File: config.mk
export PLATFORM = ihp-sg13g2
export DESIGN_NAME = gps_sentence_ctrl_flat
export DESIGN_NICKNAME = d
export VERILOG_FILES = /design/src/rtl/gps_pkg.sv /design/src/rtl/gps_sentence_ctrl_if.sv /design/src/rtl/gps_hex_nibble.sv /design/src/rtl/gps_sentence_ctrl.sv /design/src/flat_wrapper.sv
export SDC_FILE = /design/constraint.sdc
export NUM_CORES = 1
export LEC_CHECK = 0
export BUFFER_PORTS_ARGS = -buffer_cell sg13g2_buf_2
export CAP_MARGIN = 15
export CORE_UTILIZATION = 60
export DETAILED_ROUTE_END_ITERATION = 10
export GPL_TIMING_DRIVEN = 0
export PLACE_DENSITY = 0.82
export SETUP_SLACK_MARGIN = 0.2
export SYNTH_ARGS = -nofsm -noshare
export SYNTH_HDL_FRONTEND = slang
export SYNTH_HIERARCHICAL = 1
export SYNTH_SLANG_ARGS = --single-unit
File: constraint.sdc
create_clock -name clk -period 1.87 [get_ports clk]
set_clock_uncertainty 0.05 [all_clocks]
set_input_delay 0.0935 -clock clk [delete_from_list [all_inputs] [get_ports clk]]
set_output_delay 0.0935 -clock clk [all_outputs]
set_load 0.01 [all_outputs]
File: src/rtl/gps_pkg.sv
`default_nettype none
// ============================================================================
//  Module      : gps_pkg
//  Description : Shared types and constants for the NMEA sentence controller.
//  Revision    : 1.0 - initial release
// ============================================================================
package gps_pkg;

    typedef enum logic [2:0] {
        ST_IDLE   = 3'd0,
        ST_ADDR   = 3'd1,
        ST_BODY   = 3'd2,
        ST_CS_HI  = 3'd3,
        ST_CS_LO  = 3'd4,
        ST_EOL_CR = 3'd5,
        ST_EOL_LF = 3'd6
    } state_e;

    typedef enum logic [2:0] {
        ERR_NONE     = 3'd0,
        ERR_TRUNC    = 3'd1,
        ERR_BADHEX   = 3'd2,
        ERR_CHKSUM   = 3'd3,
        ERR_EOL      = 3'd4,
        ERR_OVERLONG = 3'd5,
        ERR_UART     = 3'd6
    } err_code_e;

    typedef enum logic [1:0] {
        TYPE_GGA   = 2'd0,
        TYPE_RMC   = 2'd1,
        TYPE_OTHER = 2'd2
    } out_type_e;

    localparam logic [7:0] C_ASCII_DOLLAR = 8'h24;
    localparam logic [7:0] C_ASCII_STAR   = 8'h2A;
    localparam logic [7:0] C_ASCII_CR     = 8'h0D;
    localparam logic [7:0] C_ASCII_LF     = 8'h0A;
    localparam logic [2:0] C_ADDR_LAST    = 3'd4;

    // Only the sentence formatter (last three address characters) matters.
    function automatic out_type_e classify(input logic [23:0] fmt);
        case (fmt)
            24'h474741: classify = TYPE_GGA;
            24'h524D43: classify = TYPE_RMC;
            default:    classify = TYPE_OTHER;
        endcase
    endfunction

    function automatic logic [15:0] sat_inc(input logic [15:0] v, input logic en);
        sat_inc = (en && (v != 16'hFFFF)) ? v + 16'd1 : v;
    endfunction

endpackage
`default_nettype wire

File: src/rtl/gps_sentence_ctrl_if.sv
`default_nettype none
// ============================================================================
//  Module      : gps_sentence_ctrl_if
//  Description : Byte input and sentence-descriptor handshake bundle.
//  Revision    : 1.0 - initial release
// ============================================================================
interface gps_sentence_ctrl_if;
    logic [7:0] rx_byte;
    logic       rx_valid;
    logic       byte_error;
    logic       out_valid;
    logic       out_ready;
    logic [1:0] out_type;
    logic [7:0] out_len;

    modport master (
        output rx_byte, rx_valid, byte_error, out_ready,
        input  out_valid, out_type, out_len
    );

    modport slave (
        input  rx_byte, rx_valid, byte_error, out_ready,
        output out_valid, out_type, out_len
    );
endinterface
`default_nettype wire

File: src/rtl/gps_hex_nibble.sv
`default_nettype none
// ============================================================================
//  Module      : gps_hex_nibble
//  Description : Decodes one upper-case ASCII hex digit into a nibble.
//  Revision    : 1.0 - initial release
// ============================================================================
module gps_hex_nibble (
    input  wire  [7:0] i_char,
    output logic [3:0] o_nibble,
    output logic       o_valid
);
    always_comb begin
        o_nibble = 4'd0;
        o_valid  = 1'b0;
        if (i_char >= 8'h30 && i_char <= 8'h39) begin
            o_nibble = i_char[3:0];
            o_valid  = 1'b1;
        end else if (i_char >= 8'h41 && i_char <= 8'h46) begin
            // 'A'..'F' have low nibbles 1..6
            o_nibble = i_char[3:0] + 4'd9;
            o_valid  = 1'b1;
        end
    end
endmodule
`default_nettype wire

File: src/rtl/gps_sentence_ctrl.sv
`default_nettype none
// ============================================================================
//  Module      : gps_sentence_ctrl
//  Description : NMEA sentence framer/checker with descriptor handshake,
//                rejection reporting, event counters and a stale-fix timer.
//  Revision    : 1.0 - initial release
// ============================================================================
module gps_sentence_ctrl
    import gps_pkg::*;
#(
    parameter int MAX_BYTES      = 128,
    parameter int TIMEOUT_CYCLES = 200_000_000
) (
    input  wire               clk,
    input  wire               rst,
    gps_sentence_ctrl_if.slave bus,
    output logic              err_pulse,
    output logic [2:0]        err_code,
    output logic [15:0]       good_cnt,
    output logic [15:0]       bad_cnt,
    output logic [15:0]       ovr_cnt,
    output logic              fix_stale
);
    localparam int               C_TMR_W   = $clog2(TIMEOUT_CYCLES + 1);
    localparam logic [C_TMR_W-1:0] C_TIMEOUT = C_TMR_W'(TIMEOUT_CYCLES);
    localparam logic [7:0]       C_MAX_LEN = 8'(MAX_BYTES);

    state_e              r_state_q,    w_state_d;
    logic [7:0]          r_len_q,      w_len_d;
    logic [7:0]          r_cks_q,      w_cks_d;
    logic [7:0]          r_rx_cs_q,    w_rx_cs_d;
    logic [2:0]          r_addr_cnt_q, w_addr_cnt_d;
    logic [23:0]         r_addr_q,     w_addr_d;
    logic                r_out_valid_q, w_out_valid_d;
    out_type_e           r_out_type_q, w_out_type_d;
    logic [7:0]          r_out_len_q,  w_out_len_d;
    logic                r_err_pulse_q, w_err_pulse_d;
    err_code_e           r_err_code_q, w_err_code_d;
    logic [15:0]         r_good_q,     w_good_d;
    logic [15:0]         r_bad_q,      w_bad_d;
    logic [15:0]         r_ovr_q,      w_ovr_d;
    logic [C_TMR_W-1:0]  r_tmr_q,      w_tmr_d;
    logic                r_stale_q,    w_stale_d;

    logic                w_err;
    err_code_e           w_err_kind;
    logic                w_done;
    logic                w_ovr;
    logic [3:0]          w_hi_nib, w_lo_nib;
    logic                w_hi_ok,  w_lo_ok;

    gps_hex_nibble u_hex_hi (.i_char(bus.rx_byte), .o_nibble(w_hi_nib), .o_valid(w_hi_ok));
    gps_hex_nibble u_hex_lo (.i_char(bus.rx_byte), .o_nibble(w_lo_nib), .o_valid(w_lo_ok));

    // Sentence framing FSM
    always_comb begin
        w_state_d    = r_state_q;
        w_len_d      = r_len_q;
        w_cks_d      = r_cks_q;
        w_rx_cs_d    = r_rx_cs_q;
        w_addr_cnt_d = r_addr_cnt_q;
        w_addr_d     = r_addr_q;
        w_err        = 1'b0;
        w_err_kind   = ERR_NONE;
        w_done       = 1'b0;
        if (bus.byte_error) begin
            if (r_state_q != ST_IDLE) begin
                w_err      = 1'b1;
                w_err_kind = ERR_UART;
                w_state_d  = ST_IDLE;
            end
        end else if (bus.rx_valid) begin
            if (bus.rx_byte == C_ASCII_DOLLAR) begin
                if (r_state_q != ST_IDLE) begin
                    w_err      = 1'b1;
                    w_err_kind = ERR_TRUNC;
                end
                w_state_d    = ST_ADDR;
                w_len_d      = 8'd1;
                w_cks_d      = 8'd0;
                w_addr_cnt_d = 3'd0;
            end else if (r_state_q != ST_IDLE) begin
                if (r_len_q >= C_MAX_LEN) begin
                    w_err      = 1'b1;
                    w_err_kind = ERR_OVERLONG;
                    w_state_d  = ST_IDLE;
                end else begin
                    w_len_d = r_len_q + 8'd1;
                    case (r_state_q)
                        ST_ADDR: begin
                            w_cks_d      = r_cks_q ^ bus.rx_byte;
                            w_addr_d     = {r_addr_q[15:0], bus.rx_byte};
                            w_addr_cnt_d = r_addr_cnt_q + 3'd1;
                            if (r_addr_cnt_q == C_ADDR_LAST) w_state_d = ST_BODY;
                        end
                        ST_BODY: begin
                            if (bus.rx_byte == C_ASCII_STAR) w_state_d = ST_CS_HI;
                            else                             w_cks_d   = r_cks_q ^ bus.rx_byte;
                        end
                        ST_CS_HI: begin
                            if (w_hi_ok) begin
                                w_rx_cs_d = {w_hi_nib, 4'd0};
                                w_state_d = ST_CS_LO;
                            end else begin
                                w_err      = 1'b1;
                                w_err_kind = ERR_BADHEX;
                                w_state_d  = ST_IDLE;
                            end
                        end
                        ST_CS_LO: begin
                            if (w_lo_ok) begin
                                w_rx_cs_d = {r_rx_cs_q[7:4], w_lo_nib};
                                w_state_d = ST_EOL_CR;
                            end else begin
                                w_err      = 1'b1;
                                w_err_kind = ERR_BADHEX;
                                w_state_d  = ST_IDLE;
                            end
                        end
                        ST_EOL_CR: begin
                            if (bus.rx_byte == C_ASCII_CR) begin
                                w_state_d = ST_EOL_LF;
                            end else begin
                                w_err      = 1'b1;
                                w_err_kind = ERR_EOL;
                                w_state_d  = ST_IDLE;
                            end
                        end
                        ST_EOL_LF: begin
                            w_state_d = ST_IDLE;
                            if (bus.rx_byte != C_ASCII_LF) begin
                                w_err      = 1'b1;
                                w_err_kind = ERR_EOL;
                            end else if (r_rx_cs_q != r_cks_q) begin
                                w_err      = 1'b1;
                                w_err_kind = ERR_CHKSUM;
                            end else begin
                                w_done = 1'b1;
                            end
                        end
                        default: w_state_d = ST_IDLE;
                    endcase
                end
            end
        end
    end

    // Descriptor handshake, error reporting, counters and stale timer
    always_comb begin
        w_out_valid_d = r_out_valid_q;
        w_out_type_d  = r_out_type_q;
        w_out_len_d   = r_out_len_q;
        w_ovr         = 1'b0;
        if (w_done) begin
            if (!r_out_valid_q || bus.out_ready) begin
                w_out_valid_d = 1'b1;
                w_out_type_d  = classify(r_addr_q);
                w_out_len_d   = w_len_d;
            end else begin
                w_ovr = 1'b1;
            end
        end else if (r_out_valid_q && bus.out_ready) begin
            w_out_valid_d = 1'b0;
        end

        w_err_pulse_d = w_err;
        w_err_code_d  = w_err ? w_err_kind : r_err_code_q;
        w_good_d      = sat_inc(r_good_q, w_done);
        w_bad_d       = sat_inc(r_bad_q, w_err);
        w_ovr_d       = sat_inc(r_ovr_q, w_ovr);

        w_tmr_d   = r_tmr_q;
        w_stale_d = r_stale_q;
        if (w_done) begin
            w_tmr_d   = '0;
            w_stale_d = 1'b0;
        end else if (r_tmr_q != C_TIMEOUT) begin
            w_tmr_d   = r_tmr_q + C_TMR_W'(1);
            w_stale_d = r_stale_q || (w_tmr_d == C_TIMEOUT);
        end
    end

    always_ff @(posedge clk) begin
        if (rst) begin
            r_state_q     <= ST_IDLE;
            r_len_q       <= 8'd0;
            r_cks_q       <= 8'd0;
            r_rx_cs_q     <= 8'd0;
            r_addr_cnt_q  <= 3'd0;
            r_addr_q      <= 24'd0;
            r_out_valid_q <= 1'b0;
            r_out_type_q  <= TYPE_GGA;
            r_out_len_q   <= 8'd0;
            r_err_pulse_q <= 1'b0;
            r_err_code_q  <= ERR_NONE;
            r_good_q      <= 16'd0;
            r_bad_q       <= 16'd0;
            r_ovr_q       <= 16'd0;
            r_tmr_q       <= '0;
            r_stale_q     <= 1'b1;
        end else begin
            r_state_q     <= w_state_d;
            r_len_q       <= w_len_d;
            r_cks_q       <= w_cks_d;
            r_rx_cs_q     <= w_rx_cs_d;
            r_addr_cnt_q  <= w_addr_cnt_d;
            r_addr_q      <= w_addr_d;
            r_out_valid_q <= w_out_valid_d;
            r_out_type_q  <= w_out_type_d;
            r_out_len_q   <= w_out_len_d;
            r_err_pulse_q <= w_err_pulse_d;
            r_err_code_q  <= w_err_code_d;
            r_good_q      <= w_good_d;
            r_bad_q       <= w_bad_d;
            r_ovr_q       <= w_ovr_d;
            r_tmr_q       <= w_tmr_d;
            r_stale_q     <= w_stale_d;
        end
    end

    assign bus.out_valid = r_out_valid_q;
    assign bus.out_type  = r_out_type_q;
    assign bus.out_len   = r_out_len_q;
    assign err_pulse     = r_err_pulse_q;
    assign err_code      = r_err_code_q;
    assign good_cnt      = r_good_q;
    assign bad_cnt       = r_bad_q;
    assign ovr_cnt       = r_ovr_q;
    assign fix_stale     = r_stale_q;

endmodule
`default_nettype wire

File: src/flat_wrapper.sv
// flat-port wrapper written by rule: the top's interface ports become plain ports
module gps_sentence_ctrl_flat import gps_pkg::*;
#(
    parameter int MAX_BYTES      = 128,
    parameter int TIMEOUT_CYCLES = 200_000_000
)
  (clk, rst, err_pulse, err_code, good_cnt, bad_cnt, ovr_cnt, fix_stale, bus_rx_byte, bus_rx_valid, bus_byte_error, bus_out_ready, bus_out_valid, bus_out_type, bus_out_len);
  gps_sentence_ctrl_if bus_i ();
  input  wire clk;
  input  wire rst;
  output logic err_pulse;
  output logic [2:0] err_code;
  output logic [15:0] good_cnt;
  output logic [15:0] bad_cnt;
  output logic [15:0] ovr_cnt;
  output logic fix_stale;
  input wire logic [$bits(bus_i.rx_byte)-1:0] bus_rx_byte;
  input wire logic [$bits(bus_i.rx_valid)-1:0] bus_rx_valid;
  input wire logic [$bits(bus_i.byte_error)-1:0] bus_byte_error;
  input wire logic [$bits(bus_i.out_ready)-1:0] bus_out_ready;
  output wire logic [$bits(bus_i.out_valid)-1:0] bus_out_valid;
  output wire logic [$bits(bus_i.out_type)-1:0] bus_out_type;
  output wire logic [$bits(bus_i.out_len)-1:0] bus_out_len;
  assign bus_i.rx_byte = bus_rx_byte;
  assign bus_i.rx_valid = bus_rx_valid;
  assign bus_i.byte_error = bus_byte_error;
  assign bus_i.out_ready = bus_out_ready;
  assign bus_out_valid = bus_i.out_valid;
  assign bus_out_type = bus_i.out_type;
  assign bus_out_len = bus_i.out_len;
  gps_sentence_ctrl #(.MAX_BYTES(MAX_BYTES), .TIMEOUT_CYCLES(TIMEOUT_CYCLES)) u_core (.clk(clk), .rst(rst), .bus(bus_i), .err_pulse(err_pulse), .err_code(err_code), .good_cnt(good_cnt), .bad_cnt(bad_cnt), .ovr_cnt(ovr_cnt), .fix_stale(fix_stale));
endmodule
* After elaboration in Yosys (flattened, before gate mapping)
Index checks and enable logic that the tools add are counted.
** Operators by class
- $add $sub $neg :: 7
- Magnitude comparators :: 5
- Eq/ne operators :: 27
- Mux-type cells :: 72
- Bitwise gates (word level) :: 5
- Reductions and logical operators :: 27
** Operators by type and width (count)
- two-way mux 8 bit :: 10
- two-way mux 3 bit :: 23
- adder 16 x 1 -> 16 bit (second input constant) :: 3
- == test 24 x 23 -> 1 bit (second input constant) :: 2
- inequality test 16 bit (second input constant) :: 3
- case mux 8 bit (2 select lines) :: 2
- adder 28 x 1 -> 28 bit (second input constant) :: 1
- == test 28 bit (second input constant) :: 1
- two-way mux 1 bit :: 28
- inequality test 28 bit (second input constant) :: 1
- == test 8 x 6 -> 1 bit (second input constant) :: 2
- AND reduction 8 bit :: 2
- case mux 3 bit (5 select lines) :: 1
- == test 3 bit (second input constant) :: 4
- two-way mux 4 bit :: 3
- AND reduction 6 bit :: 2
- nonzero test 2 bit :: 6
- inequality test 5 x 2 -> 1 bit (second input constant) :: 2
- AND reduction 5 bit :: 2
- case mux 3 bit (3 select lines) :: 1
- adder 8 x 1 -> 8 bit (second input constant) :: 1
- == test 8 x 4 -> 1 bit (second input constant) :: 1
- greater-or-equal comparator 8 x 6 -> 1 bit (second input constant) :: 1
- greater-or-equal comparator 8 x 7 -> 1 bit (second input constant) :: 1
- other kinds (23) :: 40
** Storage, ports and cells
- Bits in registers :: 146

* Depth between registers and ports, before layout
Gate-level depths: netlist (run 1).
- Word-level depth :: 12
- Gate-level depth with buffers :: 12

* Hierarchy
Netlist (run 1), hierarchy kept.
** By module, submodules not included
- gps_sentence_ctrl :: times used 1, cells an instance 936, area an instance 14858.0 µm², seq. area each 7152.4 µm²
- gps_hex_nibble :: times used 2, cells an instance 34, area an instance 323.0 µm², seq. area each 0.0 µm²

* Worst setup path after synthesis (run 1)
No wires, ideal clock.
- Path kind :: reg-to-reg
- From :: register u_core.r_state_q[1]
- To :: register u_core.r_ovr_q[10], in the netlist u_core/ovr_cnt[10]
- Data arrival time :: 1.286 ns
- Required time :: 1.702 ns
- Setup slack :: 0.416 ns
- Stages on the path, launching flop included :: 9
- Path buffers :: 2
- Clock period less this slack :: 1.454 ns
- Path through :: dfrbpq_1 -> buf_4 -> nand3b_1 -> or4_1 -> or4_1 -> buf_4 -> nor4_2 -> nand3_1 -> mux2_1
** Between the ends
- Cells in the longest elaborated chain, start to end :: 9
** Ends and longest elaborated chain
- from (decl) :: RTL line gps_sentence_ctrl.sv:28 : state_e r_state_q, w_state_d;
- from (signal assigned) :: RTL line gps_sentence_ctrl.sv:202 : r_state_q <= w_state_d;
- == test 3 bit :: RTL line gps_sentence_ctrl.sv:89 : case (r_state_q)
- two-way mux 1 bit :: RTL line gps_sentence_ctrl.sv:89
- two-way mux 1 bit :: RTL line gps_sentence_ctrl.sv:83 : if (r_len_q >= C_MAX_LEN) begin
- two-way mux 1 bit * :: RTL line gps_sentence_ctrl.sv:82 : end else if (r_state_q != ST_IDLE) begin
- two-way mux 1 bit * :: RTL line gps_sentence_ctrl.sv:73 : if (bus.rx_byte == C_ASCII_DOLLAR) begin
- two-way mux 1 bit * :: RTL line gps_sentence_ctrl.sv:72 : end else if (bus.rx_valid) begin
- two-way mux 1 bit * :: RTL line gps_sentence_ctrl.sv:66 : if (bus.byte_error) begin
- two-way mux 1 bit * :: RTL line gps_sentence_ctrl.sv:154 : if (w_done) begin
- logical AND 1 bit * :: RTL line gps_pkg.sv:51 : sat_inc = (en && (v != 16'hFFFF)) ? v + 16'd1 : v;
- to (signal assigned) :: RTL line gps_sentence_ctrl.sv:215 : r_ovr_q <= w_ovr_d;
- to (decl) :: RTL line gps_sentence_ctrl.sv:41 : logic [15:0] r_ovr_q, w_ovr_d;
Every way passes the cells marked *; elsewhere a longest branch is shown, timed or not.
A chain may end at the register's enable or synchronous reset.

* Worst setup path after layout (run 1)
- From :: register u_core.r_state_q[1]
- To :: register u_core.r_good_q[14], in the netlist u_core/good_cnt[14]
** Between the ends
- Cells in the longest elaborated chain, start to end :: 8
** Ends and longest elaborated chain
- == test 3 bit :: RTL line gps_sentence_ctrl.sv:89
- two-way mux 1 bit :: RTL line gps_sentence_ctrl.sv:89
- two-way mux 1 bit :: RTL line gps_sentence_ctrl.sv:83
- two-way mux 1 bit * :: RTL line gps_sentence_ctrl.sv:82
- two-way mux 1 bit * :: RTL line gps_sentence_ctrl.sv:73
- two-way mux 1 bit * :: RTL line gps_sentence_ctrl.sv:72
- two-way mux 1 bit * :: RTL line gps_sentence_ctrl.sv:66
- logical AND 1 bit * :: RTL line gps_pkg.sv:51
- to (signal assigned) :: RTL line gps_sentence_ctrl.sv:213 : r_good_q <= w_good_d;
- to (decl) :: RTL line gps_sentence_ctrl.sv:39 : logic [15:0] r_good_q, w_good_d;
Marked as above.

==> results.toml, run 1 <==
[status]
outcome = "finished with violations"
violations = "fanout limit, setup timing"

[clock_tree]
cts_htree_levels = 5
cts_tree = "built"
cts-buffers-inserted = 49
clk_latency_ps = 390
clkTransAtPathRegs_ps = 30
cts_num_sinks = 146
cts.path.max_buffers = 3
clock_tree.root_cell = "buf_8"

[setup_path]
cp_slowest_cell = "or4_1"
reg2reg_from = "u_core/r_state_q[1]$_SDFFE_PP0P_"
cp.arrival_ps = 2130
max_stage_delay_ps = 250
r2r_end = "u_core/good_cnt[14]$_SDFFE_PP0P_"
cp-start-kind = "register"
endpoint = "u_core/good_cnt[14]$_SDFFE_PP0P_"
startpoint = "u_core/r_state_q[1]$_SDFFE_PP0P_"
cpMostUsedCell = "buf_1"
reg2reg_depth = 13
r2r_slack_ps = -40
crit_required_ps = 2090
path_class = "register to register"
critPathCaptureType = "register"
crit_chain = "buf_8 > buf_16 > nand3b_1 > or4_1 > or4_1 > buf_8 > buf_16 > buf_1 > buf_1 > buf_1 > nor4_2 > a21oi_1 > nor2b_1"
path_max_fanout = 5

[floorplan]
dieArea_sq_um = 38300
io_pins = 77
die_h_um = 196
taps = 0
rows = 42
core_sq_um = 25500
die_w_um = 196
start_util_pct = 60.9

[run]
cap_violations = 0

[final_layout]
filler_cell_count = 959
n_antenna_cell = 0
drive_above_1_share_pct = 19.0
layout_commonest_cell = "tiehi"
final_util_pct = 81.1
final_cell_mix = "tiehi, dfrbpq_1, buf_2"
nets = 1404
stdcell_area_sq_um = 20600
area_growth_pct = 33.1

[route]
drt-vias-per-instance = 6.34
wl_per_cell_um = 28.2
first_pass_iters = 4
routed_wl_um = 39500
vias = 8895
drc = 0
drtAntennaViolNets = 0
drt_iter0_markers = 694

[sta]
drv_fanout = 1
finalCritPeriodShare_pct = 102
setup_viol_count_final = 3
slew_headroom_pct = 87.0
max_freq_mhz = 524
drv_slew = 0
tightest_slew_ps = 327
rsz0062_at_grt = "yes"
fin_tns_setup_ps = -71.0
fin_ws_ps = -40.2
finalHoldViolations = 0
period_minus_slack_ps = 1910

[global_route]
gr-total-overflow = 0
grt_max_degree = 17
antenna_found_initial = 0
grt_pass1_vias = 8125
grt_first_pass_wirelength_um = 54400
grtUsageTotal_pct = 12.1

[power]
power.net_switching_mw = 1.36
p_int_mw = 6.88
clock_power_share_pct = 45.4
ir_worst_vdd_v = 0.0221
p_sw_share_pct = 16.5
p_comb_share_pct = 3.1
leakagePower_nw = 459
p_per_area_nw_per_um2 = 399
p_total_mw = 8.24
pwr-share-seq_pct = 51.5

[synth]
synth.distinct_cells = 35
yosysWarnings = 6
syn_area_sq_um = 15500
ys_seq_area_share_pct = 46.1
synthCells = 1004
syn_avg_cell_area_sq_um = 15.4
synth_ff_type = "dfrbpq_1"
ys_ff_latch = 146

[placement]
gp_congestion = 0.507
io_buffers = 74
dpl.hpwl_um = 23300
placed_area_sq_um = 17600

[hold_path]
hp-class = "primary input to register"
==> how the worst min path moves through the flow <==
stage | from | endpoint | cells past startpoint
after floorplan | bus_rx_byte[0] | u_core/r_addr_q[0]$_SDFFE_PP0P_ | 2
after global placement | u_core/bus.out_len[3]$_SDFFE_PP0P_ | u_core/bus.out_len[3]$_SDFFE_PP0P_ | 2
after detailed placement | u_core/bus.out_len[4]$_SDFFE_PP0P_ | u_core/bus.out_len[4]$_SDFFE_PP0P_ | 2
after CTS | bus_out_ready | u_core/ovr_cnt[12]$_SDFFE_PP0P_ | 5
after global routing | bus_rx_byte[2] | u_core/r_addr_q[2]$_SDFFE_PP0P_ | 4
final | bus_rx_byte[6] | u_core/r_addr_q[6]$_SDFFE_PP0P_ | 4
==> critical path: cells and delay by family (launching register included) <==
kind	cells	cell delay, ps
buf+inv	7	570
simple gates	5	850
flops	1	190
compound gates	1	140
==> synth_stat cells (12+ instances only) <==
cell,n,area share (%)
a21oi_1,67,3.9
and2_1,27,1.6
and3_1,12,0.98
buf_1,41,1.9
buf_2,14,0.82
dfrbpq_1,146,46
inv_1,44,1.5
mux2_1,27,3.2
nand2_1,104,4.9
nand2b_1,15,0.88
nand3_1,66,3.9
nand4_1,56,3.9
nor2_1,111,5.2
nor2b_1,41,2.4
nor3_1,36,2.1
nor4_1,18,1.3
o21ai_1,42,2.5
xnor2_1,39,3.7
xor2_1,22,2.1
==> layer usage <==
layer | vias to the layer above | GRT usage (%) | share of wire [%] | routed length, um
Metal5 | - | 0 | 0.018 | 7
Metal4 | 4 | 0.591 | 11 | 4360
Metal3 | 605 | 16.5 | 36 | 14400
Metal2 | 4086 | 33.2 | 53 | 20800
Metal1 | 4200 | - | - | -
==> layout make-up <==
type                    count  area (sq um)  share of cell area [%]
plain buffers              71           865                    4.19
clock buffers              49          1500                    7.29
clock inverters            14          76.2                   0.369
inverters                  44           240                    1.16
multi-input cells         742          7640                    37.0
flip-flops and latches    146          7150                    34.7
tie cells                 146          1060                    5.13
repair buffers            191          2100                    10.2
==> state kept, by name (all words and copies together) (netlist names), 8 cells and up <==
register / count
u_core/r_cks_q: 8
u_core/r_rx_cs_q: 8
u_core/r_addr_q: 24
u_core/bad_cnt: 16
u_core/bus.out_len: 8
u_core/ovr_cnt: 16
u_core/r_tmr_q: 28
u_core/good_cnt: 16
u_core/r_len_q: 8
==> metrics by stage <==
stage / hold WS, ps / cells / setup slack [ps]
5_1_grt: 44.9 / 1403 / -49.4
3_3_place_gp: 237 / 1223 / 108
4_1_cts: 41.8 / 1376 / 86.9
6_report: 35.2 / 1403 / -40.2
2_1_floorplan: 149 / 1149 / 416
3_5_place_dp: 237 / 1279 / -323
==> timing repair <==
action | 4_1_cts | 5_1_grt
pin swaps | 36 | 37
setup buffers | 28 | 27
hold buffers | 6 | 0
endpoints found under the hold margin | 9 | 0
endpoints found under the setup margin | 113 | 115
gates resized for setup | 70 | 60
==> logic make-up after synthesis <==
kind of cell	after synthesis	share of synthesized area, %
AOI/OAI and AO/OA	124	7.61
xor gates and xnor gates	61	5.71
buffers and inverters	115	6.19
DFF	146	46.1
muxes	27	3.16
other	1	0.0468
and+or+nand+nor	530	31.2
==> power by group through the flow <==
stage / registers [mW] / logic, mW / clock network, mW
global route: 4.24 / 0.284 / 3.90
global placement: 4.28 / 0.188 / 0
CTS: 4.24 / 0.228 / 3.70
finish: 4.24 / 0.260 / 3.74
detailed placement: 4.28 / 0.214 / 0
floorplan: 4.28 / 0.126 / 0
Note: power is estimated with default switching activity, not from simulation.
==> run 2: changes to the inputs <==
--- a/config.mk
+++ b/config.mk
@@ -7,4 +7,6 @@
 export LEC_CHECK = 0
+export ABC_AREA = 0
 export BUFFER_PORTS_ARGS = -buffer_cell sg13g2_buf_2
 export CAP_MARGIN = 15
+export CORE_ASPECT_RATIO = 1.5
 export CORE_UTILIZATION = 60
--- a/constraint.sdc
+++ b/constraint.sdc
@@ -4,2 +4,2 @@
 set_output_delay 0.0935 -clock clk [all_outputs]
-set_load 0.01 [all_outputs]
+set_load 0.1 [all_outputs]
==> results.toml, run 2 (synthesis gave the netlist of run 1 again) <==
[status]
outcome = "finished with violations"
violations = "fanout limit"

[global_route]
grtUsageTotal_pct = 12.2
grt_max_degree = 17
grt_first_pass_wirelength_um = 54300
antenna_found_initial = 0
grt_pass1_vias = 8048
gr-total-overflow = 0

[floorplan]
die_h_um = 232
rows = 51
core_sq_um = 25200
dieArea_sq_um = 38500
taps = 0
start_util_pct = 61.6
die_w_um = 166
io_pins = 77

[setup_path]
r2r_slack_ps = 90
crit_required_ps = 2060
path_max_fanout = 8
reg2reg_from = "u_core/r_state_q[1]$_SDFFE_PP0P_"
critPathCaptureType = "register"
cp-start-kind = "register"
r2r_end = "u_core/good_cnt[11]$_SDFFE_PP0P_"
reg2reg_depth = 12
path_class = "register to register"
cp.arrival_ps = 1970
startpoint = "u_core/r_state_q[1]$_SDFFE_PP0P_"

[route]
wl_per_cell_um = 27.3
first_pass_iters = 5
wl_metal3_um = 13200
drt-vias-per-instance = 6.39
wl_metal4_um = 4590
routed_wl_um = 38500
drt_iter0_markers = 844
drtAntennaViolNets = 0
vias = 9022
drt-metal2-wl_um = 20700
top_layer = "Metal5"
drc = 0

[sta]
period_minus_slack_ps = 1780
fin_ws_ps = 90.7
drv_slew = 0
timing.hold.ws_ps = 31.6
max_freq_mhz = 562
finalHoldViolations = 0
slew_headroom_pct = 85.4
drv_fanout = 1
rsz0062_at_grt = "yes"
tightest_slew_ps = 367
finalCritPeriodShare_pct = 95.2
setup_viol_count_final = 0
fin_tns_setup_ps = 0

[placement]
io_buffers = 74
gp_congestion = 0.519
dpl.hpwl_um = 24100
placed_area_sq_um = 17700
post-place-ws_ps = -320

[power]
ir_worst_vdd_v = 0.0104
p_total_mw = 8.22
p_per_area_nw_per_um2 = 394
leakagePower_nw = 444

[clock_tree]
clkTransAtPathRegs_ps = 30
cts_tree = "built"
cts_htree_levels = 5
clock_tree.root_cell = "buf_8"
cts.path.max_buffers = 3
cts-buffers-inserted = 49
clk_latency_ps = 370
cts_num_sinks = 146

[final_layout]
filler_cell_count = 873
stdcell_area_sq_um = 20900
largest_register = "u_core/r_tmr_q"
final_cell_mix = "tiehi, dfrbpq_1, buf_2"
area_growth_pct = 34.6
drive_above_1_share_pct = 20.3
nets = 1412
layout_commonest_cell = "tiehi"
largest_register_ffs = 28
reg_top3 = "u_core/r_tmr_q (28), u_core/r_addr_q (24)"
n_antenna_cell = 0

[run]
cap_violations = 0

[hold_path]
hold_end = "u_core/r_cks_q[1]$_SDFFE_PP0P_"
worstHoldPathCells = 4
hp-class = "primary input to register"
min-delay-start = "bus_rx_byte[1]"
run 2: changes by cell type in the layout (fill, tap and decap cells not counted), moves of 3 or more:
cell,delta
buf_16,+3
nor2_1,-4
buf_4,+3
dfrbpq_1,-8
nand2_2,+5
buf_1,+9
buf_2,-4
nor2_2,+4
nand2_1,-5
dfrbpq_2,+8
run 2: repair_timing:
action,CTS,global route
resized for setup,71,88
setup endpoints to repair,117,119
endpoints found under the hold margin,8,0
setup buffers,29,35
hold buffers,5,0
pin swaps,35,55
run 2: cell type report:
type                            instances  area [sq um]  area share [%]
Clock buffer                           50          1510            7.24
Multi-Input combinational cell        742          7680            36.8
Tie cell                              146          1060            5.08
Sequential cell                       146          7170            34.4
Inverter                               44           240            1.15
Clock inverter                         14          76.2           0.365
Buffer                                 71           938            4.50
Timing Repair Buffer                  199          2190            10.5
run 2: per-stage QoR:
| stage | utilization (%) | std cells |
|---|---|---|
| after floorplan | - | 1149 |
| after global placement | 68.5 | 1223 |
| after detailed placement | 70.1 | 1279 |
| after CTS | 79.6 | 1377 |
| after global routing | 82.9 | 1412 |
| final | 82.9 | 1412 |
run 2: critical path, cell delays in order, from the launching register on:
cell and delay (ps):
dfrbpq_1 180, buf_8 80, buf_16 60, nand3b_1 130
or4_1 200, or4_1 260, buf_8 130, buf_16 90
buf_16 80, buf_16 80, nor3_2 110, xnor2_1 140
nor2_1 60
run 2: power by group:
part | switching, mW | internal (mW) | total (mW)
clock network | 1.14 | 2.56 | 3.71
logic | 0.186 | 0.0809 | 0.268
registers | 0.00569 | 4.24 | 4.25
run 2: worst max path at each step:
stage / endpoint / slack [ps] / cells after the start
after floorplan: u_core/ovr_cnt[13]$_SDFFE_PP0P_ / 200 / 6
after global placement: u_core/bad_cnt[13]$_SDFFE_PP0P_ / 70 / 12
after detailed placement: u_core/good_cnt[10]$_SDFFE_PP0P_ / -320 / 13
after CTS: u_core/good_cnt[10]$_SDFFE_PP0P_ / 150 / 12
after global routing: u_core/good_cnt[11]$_SDFFE_PP0P_ / 2 / 12
final: u_core/good_cnt[11]$_SDFFE_PP0P_ / 90 / 12
run 2: metal layers:
layer | GRT usage, % | up-vias
Metal1 | - | 4222
Metal2 | 35.5 | 4136
Metal3 | 14.9 | 658
Metal4 | 0.797 | 6
Metal5 | 0 | -
